<file path="src/rtl/arbiter_puf_eval_pkg.sv">
// Shared definitions for the PUF evaluators: FSM state encoding and a
// constant clog2 helper usable in parameter and port-width expressions.
package arbiter_puf_eval_pkg;

  typedef enum logic [2:0] {
    ST_IDLE   = 3'd0,
    ST_RISE   = 3'd1,
    ST_SAMPLE = 3'd2,
    ST_FALL   = 3'd3,
    ST_DONE   = 3'd4
  } puf_state_e;

  localparam int unsigned DEF_N_STAGES      = 64;
  localparam int unsigned DEF_N_EVAL        = 7;
  localparam int unsigned DEF_SETTLE_CYCLES = 4;

  // Smallest r with 2**r >= v (v>=1); elaboration-time use only.
  function automatic int unsigned clog2_f(input int unsigned v);
    int unsigned r;
    r = 0;
    for (int unsigned i = 0; i < 32; i++) begin
      if ((64'd1 << i) < 64'(v)) r = i + 1;
    end
    return r;
  endfunction

endpackage

</file>
<file path="src/rtl/arbiter_puf_eval_switch_stage.sv">
// One arbiter-PUF switch stage: a crossed pair of 2:1 muxes.
// sel=0 passes the rails straight through, sel=1 swaps them.
module arbiter_puf_eval_switch_stage (
  input  logic i_top,
  input  logic i_bot,
  input  logic i_sel,
  output logic o_top,
  output logic o_bot
);

  (* keep = "true" *) logic w_top;
  (* keep = "true" *) logic w_bot;

  assign w_top = i_sel ? i_bot : i_top;
  assign w_bot = i_sel ? i_top : i_bot;
  assign o_top = w_top;
  assign o_bot = w_bot;

endmodule

</file>
<file path="src/rtl/arbiter_puf_eval.sv">
// Arbiter-PUF evaluator: races a launch edge down a switch chain, repeats the
// race N_EVAL times per challenge and majority-votes the arbiter decisions.
module arbiter_puf_eval
  import arbiter_puf_eval_pkg::*;
#(
  parameter int unsigned N_STAGES      = DEF_N_STAGES,
  parameter int unsigned N_EVAL        = DEF_N_EVAL,
  parameter int unsigned SETTLE_CYCLES = DEF_SETTLE_CYCLES,
  parameter bit          USE_EXT_ARB   = 1'b0
) (
  input  logic                              clk,
  input  logic                              rst,
  input  logic                              start,
  input  logic [N_STAGES-1:0]               challenge,
  input  logic                              ext_arb_i,
  output logic                              busy,
  output logic                              done,
  output logic                              response,
  output logic [clog2_f(N_EVAL+1)-1:0]      confidence,
  output logic                              stable,
  output logic                              launch_o
);

  localparam int unsigned CW = clog2_f(N_EVAL + 1);
  localparam int unsigned SW = clog2_f(SETTLE_CYCLES);

  if ((N_EVAL % 2) == 0 || N_EVAL < 1) begin : g_bad_eval
    $error("arbiter_puf_eval: N_EVAL must be odd and >= 1");
  end
  if (SETTLE_CYCLES < 3) begin : g_bad_settle
    $error("arbiter_puf_eval: SETTLE_CYCLES must be >= 3");
  end
  if (N_STAGES < 1) begin : g_bad_stages
    $error("arbiter_puf_eval: N_STAGES must be >= 1");
  end

  puf_state_e          r_state;
  logic [N_STAGES-1:0] r_challenge;
  logic [CW-1:0]       r_ones_cnt;
  logic [CW-1:0]       r_eval_cnt;
  logic [SW-1:0]       r_settle;
  logic                r_launch;
  logic                r_busy;
  logic                r_done;
  logic                r_response;
  logic [CW-1:0]       r_confidence;
  logic                r_stable;
  logic                r_arb;
  logic                r_sync1;
  logic                r_sync2;

  logic w_top [N_STAGES+1];
  logic w_bot [N_STAGES+1];
  logic w_arb_clr;
  logic w_arb_bit;

  // Race chain: both rails start from the same launch level.
  assign w_top[0] = r_launch;
  assign w_bot[0] = r_launch;

  for (genvar g = 0; g < N_STAGES; g++) begin : g_stage
    arbiter_puf_eval_switch_stage u_stage (
      .i_top (w_top[g]),
      .i_bot (w_bot[g]),
      .i_sel (r_challenge[g]),
      .o_top (w_top[g+1]),
      .o_bot (w_bot[g+1])
    );
  end

  // Arbiter: top rail sampled by the bottom rail edge, held clear while launch is low.
  assign w_arb_clr = ~r_launch;

  always_ff @(posedge w_bot[N_STAGES] or posedge w_arb_clr) begin
    if (w_arb_clr) r_arb <= 1'b0;
    else           r_arb <= w_top[N_STAGES];
  end

  assign w_arb_bit = USE_EXT_ARB ? ext_arb_i : r_arb;

  always_ff @(posedge clk or posedge rst) begin
    if (rst) begin
      r_sync1 <= 1'b0;
      r_sync2 <= 1'b0;
    end else begin
      r_sync1 <= w_arb_bit;
      r_sync2 <= r_sync1;
    end
  end

  // Evaluation FSM with counters and registered outputs.
  always_ff @(posedge clk or posedge rst) begin
    if (rst) begin
      r_state      <= ST_IDLE;
      r_challenge  <= '0;
      r_ones_cnt   <= '0;
      r_eval_cnt   <= '0;
      r_settle     <= '0;
      r_launch     <= 1'b0;
      r_busy       <= 1'b0;
      r_done       <= 1'b0;
      r_response   <= 1'b0;
      r_confidence <= '0;
      r_stable     <= 1'b0;
    end else begin
      r_done <= 1'b0;
      case (r_state)
        ST_IDLE: begin
          if (start) begin
            r_challenge <= challenge;
            r_ones_cnt  <= '0;
            r_eval_cnt  <= '0;
            r_settle    <= '0;
            r_launch    <= 1'b1;
            r_busy      <= 1'b1;
            r_state     <= ST_RISE;
          end
        end
        ST_RISE: begin
          if (r_settle == SW'(SETTLE_CYCLES - 1)) begin
            r_settle <= '0;
            r_state  <= ST_SAMPLE;
          end else begin
            r_settle <= r_settle + SW'(1);
          end
        end
        ST_SAMPLE: begin
          r_ones_cnt <= r_ones_cnt + CW'(r_sync2);
          r_eval_cnt <= r_eval_cnt + CW'(1);
          r_launch   <= 1'b0;
          r_state    <= ST_FALL;
        end
        ST_FALL: begin
          if (r_settle == SW'(SETTLE_CYCLES - 1)) begin
            r_settle <= '0;
            if (r_eval_cnt == CW'(N_EVAL)) begin
              r_done       <= 1'b1;
              r_response   <= (r_ones_cnt > CW'(N_EVAL / 2));
              r_confidence <= r_ones_cnt;
              r_stable     <= (r_ones_cnt == '0) || (r_ones_cnt == CW'(N_EVAL));
              r_state      <= ST_DONE;
            end else begin
              r_launch <= 1'b1;
              r_state  <= ST_RISE;
            end
          end else begin
            r_settle <= r_settle + SW'(1);
          end
        end
        ST_DONE: begin
          r_busy  <= 1'b0;
          r_state <= ST_IDLE;
        end
        default: begin
          r_launch <= 1'b0;
          r_busy   <= 1'b0;
          r_state  <= ST_IDLE;
        end
      endcase
    end
  end

  assign busy       = r_busy;
  assign done       = r_done;
  assign response   = r_response;
  assign confidence = r_confidence;
  assign stable     = r_stable;
  assign launch_o   = r_launch;

endmodule
</file>
<file path="config.mk">
export PLATFORM = asap7
export DESIGN_NAME = arbiter_puf_eval
export DESIGN_NICKNAME = d
export VERILOG_FILES = /design/src/rtl/arbiter_puf_eval_pkg.sv /design/src/rtl/arbiter_puf_eval_switch_stage.sv /design/src/rtl/arbiter_puf_eval.sv
export SDC_FILE = /design/constraint.sdc
export NUM_CORES = 1
export LEC_CHECK = 0
export BUFFER_PORTS_ARGS = -buffer_cell BUFx2_ASAP7_75t_R
export CORE_ASPECT_RATIO = 1.4
export CORE_MARGIN = 1
export CORE_UTILIZATION = 45
export CORNER = WC
export DETAILED_ROUTE_END_ITERATION = 16
export PLACE_DENSITY = 0.78
export SYNTH_ARGS = -nofsm -noshare
export SYNTH_HDL_FRONTEND = slang
export SYNTH_SLANG_ARGS = --single-unit
export TNS_END_PERCENT = 50
</file>
<file path="constraint.sdc">
# times in ps, capacitances in fF
create_clock -name clk -period 670 [get_ports clk]
set_input_delay 134 -clock clk [delete_from_list [all_inputs] [get_ports clk]]
set_output_delay 134 -clock clk [all_outputs]
set_load 10 [all_outputs]
</file>
Yosys cells after proc, flatten, opt, wreduce, memory -nomap -nowiden
Index checks and enable logic that the tools add are counted.
Word-level totals
  bits in registers: 22
  bits in latches: 0
  RAM bits: 0
  memory bits (read-only): 0
  word-level logic and storage cells: 63
  memories: 0
Operators by class
  $add $sub $neg: 3
  multipliers: 0
  divide/modulo/power cells: 0
  $lt $le $gt $ge: 1
  equal/unequal tests: 11
  shifts and indexed selects: 0
  muxes and demuxes: 19
  bitwise operators: 2
  reductions and logical operators: 14
Operator list (number)
  3-bit two-way mux: 5
  3-bit one-hot mux with 2 select lines: 2
  3-bit one-hot mux with 4 select lines: 1
  3-bit == test (second input constant): 3
  2-bit inequality test (second input constant): 4
  3-bit by 2-bit == test with 1-bit output (second input constant): 2
  3-bit logical NOT: 2
  1-bit two-way mux: 6
  2-bit AND reduction: 3
  3-bit AND reduction: 2
  2-bit two-way mux: 2
  2-bit one-hot mux with 2 select lines: 1
  4-bit AND reduction: 1
  2-bit nonzero test: 2
  2-bit OR reduction: 2
  3-bit by 1-bit adder with 3-bit output: 1
  3-bit by 1-bit adder with 3-bit output (second input constant): 1
  3-bit by 1-bit == test with 1-bit output (second input constant): 1
  3-bit by 2-bit > comparator with 1-bit output (second input constant): 1
  1-bit one-hot mux with 3 select lines: 1
  3-bit OR reduction: 1
  2-bit by 1-bit adder with 2-bit output (second input constant): 1
  2-bit == test (second input constant): 1
  1-bit NOT: 2
  other kinds (2): 2

Depth between registers and ports, before layout
Gate-level depths: netlist (run 1).
  depth in word-level cells: 4
  depth in mapped cells: 5

Hierarchy
Synthesis (run 1) repeated with hierarchy kept, for this count alone.
Second synthesis, totals
  cells, all modules: 833
  area, all modules: 92.291 um^2
By module, submodules not included
  arbiter_puf_eval: instances 1, cells an instance 385, area an instance 55.900 um^2
  arbiter_puf_eval_switch_stage: instances 64, cells an instance 7, area an instance 0.569 um^2

==> out/summary.txt, run 1 <==
Register pins left without a clock = 1
Remaining DRCs = 0
Total CTS buffers = 3
Yosys warning total = 1
Slew margin rel. = 19.7%
Area of placed instances = 17.8 um^2
Clk buf depth = 2
Final Slew Violations = 0
Crit-path leading delay family = flip-flops
CTS hold repair buffers = 0
Worst path bufs/invs = 2
N_diodes = 0
Num ports = 76
CP arrival = 280 ps
Starting Density = 46.1%
CP max FO = 4
Die Ht = 8.86 um
Crit start category = flop
Share of post-route cells with drive strength above 1 = 18.2%
Final Hold Fails = 0
PostCTS Resize Cnt = 0
Slowest-stage cell, CP = DFFASRHQNx1
Synthesized instance count = 109
DRT iter0 DRCs = 15
Total track usage = 4.49%
Worst hold path type = flop to flop
CTS tree = done
Clk Latency, worst-skew pair = 65 ps
PD cells = 7260 nW/um^2
Worst-path clk slew = 47 ps
Final Skew = 5.69 ps
Worst IR Drop VDD = 0.00234 V
Vias = 986
Root Buffer Master = BUFx2
Area Overhead vs Synth = 18.8%
Die Span X = 6.90 um
Status = complete, no violations
NumNets Final = 207
Fin crit period = 414 ps
Mean Syn Cell Area = 0.139 um^2
Finished Core Util = 54.8%
TNS Setup = 0 ps
RSZ-0062 raised after global routing = false
First-pass detailed-route iteration total = 2
Vias in the first global route = 906
Avg WL per Cell = 1.13 um
Design area = 18.0 um^2
Endpoints left unconstrained = 2
Routability congestion estimate = 0.505
Worst-Margin Slew = 257 ps
Setup CP Type = flop to output port
Count of final setup violators = 0
Fmax = 2410 MHz
WL final = 212 um
GRT overflow = 0
Cell Area, Synth = 15.1 um^2
Post-detail-place hpwl = 160 um
DRT antenna net count = 0
Port-buffer cells = 10
Vias/cell = 5.27
Final Cycle Share = 61.8%
Max stage delay on crit path = 108 ps
H-tree depth = 1
Largest net degree at the start of global routing = 21
Core area = 32.8 um^2
CP cell instances = INVx1, BUFx2
Postcts setup bufs = 0
Num rows = 25
DIE AREA = 61.1 um^2
Max Cap Viol = 0
Data required, critical path = 536 ps
First-pass GRT wire length = 363 um
CP Capture Type = output port
Lkg Pwr = 0.152 uW
worst reg2reg max path, stage by stage, from the launching register on:
cell,delay [ps]
DFFASRHQNx1,134
OR3x1,74
OR4x1,105
NAND2x1,33
OA21x2,36
power breakdown:
part | internal [uW] | switching [uW]
combinational | 26.8 | 35.9
clock | 3.63 | 7.43
sequential | 42.0 | 14.5
cell usage in the layout (no fill, tap or decap):
cell type    count
AND3x1           5
OR4x1            4
AND2x2           1
OR3x1           11
AO21x1           7
AOI21x1          4
DFFASRHQNx1     21
OAI22x1          3
INVx1           25
OA211x2          1
TIEHIx1         21
NOR2x1           1
AND4x1           1
OAI21x1          2
XNOR2x2          1
BUFx2           13
NAND2x1          7
OA21x2           8
INVx2            1
through the flow:
| step | setup slack, ps | hold WS (ps) | total power [uW] | std cells |
|---|---|---|---|---|
| 3_3_place_gp | 269 | 69.0 | 119 | 184 |
| 5_1_grt | 239 | 74.5 | 136 | 187 |
| 4_1_cts | 254 | 68.8 | 131 | 187 |
| 2_1_floorplan | 271 | 67.2 | 113 | 129 |
| 6_report | 256 | 68.2 | 130 | 187 |
| 3_5_place_dp | 270 | 69.5 | 120 | 184 |
flip-flops by register name, summed over array words and instances (netlist names), 2 cells and up:
register / count
confidence: 2
r_ones_cnt: 3
r_state: 3
r_eval_cnt: 3
r_settle: 2
routing by layer:
metal	wire length, um	vias to the layer above	GRT usage, %
M7	0	-	0
M6	0	0	0
M5	4	0	1.38
M4	15	7	1.26
M3	113	46	9.58
M2	78	548	9.45
M1	-	385	-
final timing paths:
path	from	end	slack (ps)	cells past startpoint
worst min register to register	r_sync1	r_sync2	68	1
worst max-delay path	launch_o	launch_o	256	2
worst max register to register	r_state[0]	response	262	4
worst min-delay path	r_sync1	r_sync2	68	1
min in group asynchronous	rst	r_settle[0]	127	2
max in group asynchronous	rst	r_ones_cnt[2]	490	2
cell type report:
class	count	area, um^2
Timing Repair Buffer	10	0.729
Sequential cell	21	7.96
Clock buffer	3	0.219
Inverter	26	1.15
Tie cell	21	0.919
Fill cell	182	14.8
Multi-Input combinational cell	56	5.54
Tap cell	50	1.46
Power figures use the tool's default switching activity.
==> run 2: changes to the inputs <==
Clock period 670 ps to 380 ps, I/O delays scaled along.
==> run 2 against run 1 <==
  * Clock power up 78%
  * Routed wire length up 11%
  * Final area up 4.1%
  * Power up 86%
  * Critical path depth up 2
  * Worst setup slack worse by 230 ps
  * Register-to-register slack worse by 240 ps
  * Largest cell class unchanged
  * Largest power group unchanged
  * Highest routed layer unchanged
==> out/summary.txt, run 2 (synthesis results as in run 1) <==
Status = complete, no violations
Post-detail-place hpwl = 188 um
Final Slew Violations = 0
Area of placed instances = 18.5 um^2
Largest net degree at the start of global routing = 21
Vias in the first global route = 1013
Setup CP Type = flop to flop
DRT antenna net count = 0
NumNets Final = 217
Commonest non-fill, non-tap cell in the layout = INVx1
DRT iter0 DRCs = 27
Lkg Pwr = 0.164 uW
Internal = 136 uW
Clock share of power = 8.2%
CP max FO = 9
Sw Share = 44.0%
Final Hold Fails = 0
Final Cycle Share = 94.1%
H-tree depth = 1
Share of post-route cells with drive strength above 1 = 23.8%
Die Ht = 8.86 um
Register pins left without a clock = 1
First-pass detailed-route iteration total = 2
CP Capture Type = flop
Num ports = 76
Slowest-stage cell, CP = DFFASRHQNx1
Vias = 1054
Total CTS buffers = 3
Data required, critical path = 420 ps
Largest registers = r_eval_cnt x3, r_ones_cnt x3, r_state x3
Fmax = 2800 MHz
Crit start category = flop
Design area = 18.7 um^2
Routability congestion estimate = 0.486
Core area = 32.8 um^2
WL final = 236 um
Switch Pwr = 107 uW
Count of final setup violators = 0
Slew margin rel. = 19.0%
N_diodes = 0
Starting Density = 46.1%
Clk Latency, worst-skew pair = 67 ps
CP arrival = 397 ps
PostCTS Resize Cnt = 0
DIE AREA = 61.1 um^2
Postcts setup bufs = 0
First-pass GRT wire length = 413 um
CTS hold repair buffers = 0
Gate power share = 55.0%
Area Overhead vs Synth = 23.6%
Vias/cell = 5.35
Max Cap Viol = 0
Avg WL per Cell = 1.20 um
GRT overflow = 0
Port-buffer cells = 10
Crit-path leading delay family = simple AND/OR/NAND/NOR gates
Worst hold path type = input port to flop
Worst-Margin Slew = 259 ps
Die Span X = 6.90 um
Clk buf depth = 2
Worst-path clk slew = 49 ps
Fin crit period = 358 ps
TNS Setup = 0 ps
PD cells = 13000 nW/um^2
Finished Core Util = 57.0%
CP cell instances = OR3x1, OR4x1, NAND2x1, OA21x2
Worst IR Drop VDD = 0.00426 V
Endpoints left unconstrained = 2
Total track usage = 5.11%
Dpl ws = 31.6 ps
Worst path bufs/invs = 0
Leading cell types in the layout, fill and taps excluded = INVx1 (25), BUFx2 (23), DFFASRHQNx1 (21), TIEHIx1 (21), OR3x1 (11)
Max stage delay on crit path = 104 ps
Setup WS post-layout = 22.2 ps
Root Buffer Master = BUFx2
CTS tree = done
Final Skew = 6.69 ps
RSZ-0062 raised after global routing = false
Num rows = 25
Remaining DRCs = 0
Seq pwr share = 36.8%
==> run 2: cell count changes in the layout (fill, tap and decap cells not counted), sizes merged <==
cell / before / now
BUF: 13 / 23
==> run 2: layer usage <==
| metal | vias to the layer above | global-route usage, % | wire (um) |
|---|---|---|---|
| M3 | 54 | 11.8 | 136 |
| M7 | - | 0 | 0 |
| M4 | 7 | 1.46 | 17 |
| M5 | 0 | 1.45 | 4 |
| M2 | 588 | 9.82 | 78 |
| M1 | 405 | - | - |
| M6 | 0 | 0 | 0 |
==> run 2: cell type report <==
class                      count  area, um^2
inverter                      26        1.15
sequential                    21        7.96
multi-input combinational     56        5.54
tap                           50        1.46
clock buffer                   3       0.219
fill                         164        14.1
timing repair buffer          20        1.46
tie                           21       0.919
==> run 2: worst reg2reg max path: cells and delay by family, from the launching register on <==
family / cells / stage delay (ps)
AO/OA/AOI/OAI: 1 / 36
flip-flops: 1 / 104
AND/OR/NAND/NOR: 3 / 191
==> run 2: path summary, 6_finish.rpt <==
kind / to / slack (ps) / start / depth (start not counted)
max: confidence[1] / 22 / r_eval_cnt[2] / 4
min: busy / 68 / start / 3
max reg2reg: confidence[1] / 22 / r_eval_cnt[2] / 4
min reg2reg: r_sync2 / 69 / r_sync1 / 1
max in group asynchronous: confidence[1] / 258 / rst / 2
min in group asynchronous: r_settle[1] / 69 / rst / 2
==> run 2: per-stage QoR <==
stage | power (uW) | cells | hold WS, ps
after floorplan | 198 | 129 | 67.2
after global placement | 220 | 194 | 69.4
after detailed placement | 223 | 194 | 69.2
after CTS | 243 | 197 | 66.3
after global routing | 251 | 197 | 63.9
final | 242 | 197 | 67.7
==> run 2: power groups by stage <==
stage	clock (uW)	sequential [uW]	combinational (uW)
after global routing	21.8	90.8	139
after CTS	20.2	89.3	133
after floorplan	0	94.0	104
after detailed placement	0	90.8	133
after global placement	0	90.0	130
final	19.8	89.3	133
==> run 3: changes to the inputs <==
Settings changed: ABC_AREA set to 1, CORE_UTILIZATION 45 to 46.
==> run 3 against run 2 <==
  * Final cell count stayed put
  * Largest cell class unchanged
  * Fmax is 0.61% higher
  * Critical endpoint is now r_state[1]
  * Power down 8.0%
  * Non-clock buffer count decreased by 6
  * Highest routed layer unchanged
  * Sequential power decreased by 5.3%
==> out/summary.txt, run 3 <==
RSZ-0062 raised after global routing = false
Largest registers = r_eval_cnt x3, r_ones_cnt x3, r_state x3
CTS tree = done
GRT overflow = 0
Final Skew = 6.87 ps
Share of post-route cells with drive strength above 1 = 23.4%
Num ports = 76
Fmax = 2810 MHz
Number of fill cells = 187
CP arrival = 398 ps
WHS Endpoint = busy
Slowest-stage cell, CP = DFFASRHQNx1
Post-detail-place hpwl = 180 um
Vias = 962
DRT antenna net count = 0
Crit-path leading delay family = flip-flops
Count of final setup violators = 0
Max Cap Viol = 0
Final Slew Violations = 0
FF-to-FF path depth = 5
Cell Area, Synth = 16.6 um^2
Total CTS buffers = 3
Design area = 19.8 um^2
Vias/cell = 4.88
Commonest non-fill, non-tap cell in the layout = INVx1
Starting Density = 47.0%
First-pass GRT wire length = 391 um
PD cells = 11200 nW/um^2
CP cell instances = NAND2x2, NOR2x1, AND2x2, AOI21x1, AO21x1
Crit path launch = r_state[2]
CP max FO = 5
Yosys warning total = 1
Worst hold path type = input port to flop
DRT iter0 DRCs = 12
RR Startpoint = r_state[2]
Mean Syn Cell Area = 0.151 um^2
Worst-Margin Slew = 254 ps
TNS Setup = 0 ps
CTS hold repair buffers = 0
Worst IR Drop VDD = 0.00339 V
Slew margin rel. = 20.6%
Setup WS post-layout = 24.4 ps
Core area = 35.3 um^2
Final Cycle Share = 93.6%
N_diodes = 0
Die Span X = 7.07 um
CP Capture Type = flop
Status = complete, no violations
Leading cell types in the layout, fill and taps excluded = INVx1 (22), DFFASRHQNx1 (21), TIEHIx1 (21), BUFx2 (17), OAI21x1 (10)
Routability congestion estimate = 0.505
Area Overhead vs Synth = 19.7%
Dpl ws = 27.7 ps
Num rows = 26
Lkg Pwr = 0.174 uW
Clk buf depth = 2
Worst-path clk slew = 53 ps
Root Buffer Master = BUFx2
Vias in the first global route = 943
Die Ht = 9.10 um
Endpoints left unconstrained = 2
WL final = 218 um
Port-buffer cells = 10
Worst path bufs/invs = 0
Fin crit period = 356 ps
Worst hold start = start
Clk Latency, worst-skew pair = 68 ps
Register pins left without a clock = 1
First-pass detailed-route iteration total = 2
DIE AREA = 64.4 um^2
Crit start category = flop
NumNets Final = 214
Final Hold Fails = 0
Flop-to-flop setup slack = 24 ps
Avg WL per Cell = 1.11 um
Largest net degree at the start of global routing = 21
Data required, critical path = 422 ps
Remaining DRCs = 0
Total track usage = 4.71%
Postcts setup bufs = 0
Synthesized instance count = 110
Worst Hold Path Cells = 3
FF-to-FF End = r_state[1]
H-tree depth = 1
Max stage delay on crit path = 144 ps
PostCTS Resize Cnt = 0
Setup CP Type = flop to flop
Area of placed instances = 19.4 um^2
==> run 3: stage by stage <==
stage / util, % / hold WS (ps) / cells / total power [uW]
3_3_place_gp: 55.2 / 67.9 / 193 / 195
4_1_cts: 56.3 / 46.8 / 197 / 224
3_5_place_dp: 55.2 / 68.3 / 193 / 197
2_1_floorplan: - / 67.2 / 130 / 191
6_report: 56.3 / 45.7 / 197 / 223
5_1_grt: 56.3 / 47.4 / 197 / 231
==> run 3: layout make-up <==
class                           count  area [um^2]  area share (%)
Timing Repair Buffer               14         1.02            5.14
Tap cell                           52         1.52            7.64
Multi-Input combinational cell     61         6.90            34.8
Clock buffer                        4        0.394            1.98
Sequential cell                    21         7.96            40.1
Tie cell                           21        0.919            4.63
Inverter                           24         1.14            5.73
==> run 3: worst reg2reg max path: stages, from the launching register on <==
cell	delay, ps
DFFASRHQNx1	144
NAND2x2	51
NOR2x1	35
AND2x2	43
AOI21x1	25
AO21x1	32
==> run 3: power by group <==
| group | switching [uW] | total (uW) | internal, uW |
|---|---|---|---|
| sequential | 19.2 | 84.6 | 65.4 |
| combinational | 63.9 | 111 | 46.7 |
| clock | 14.5 | 27.8 | 13.3 |
| total | 97.6 | 223 | 125 |
==> run 3: worst max path at each step <==
stage | to | slack, ps | depth (start not counted)
2_1_floorplan | r_state[1] | 26 | 5
3_3_place_gp | stable | 31 | 6
3_5_place_dp | stable | 28 | 6
4_1_cts | r_state[1] | 24 | 5
5_1_grt | launch_o | 12 | 2
6_report | r_state[1] | 24 | 5
==> run 3: routing by layer <==
layer	vias to the layer above	track usage, %	wire length [um]
M1	390	-	-
M2	540	9.21	80
M4	6	1.49	12
M3	26	10.6	122
M5	0	1.41	3
M6	0	0	0
M7	-	0	0
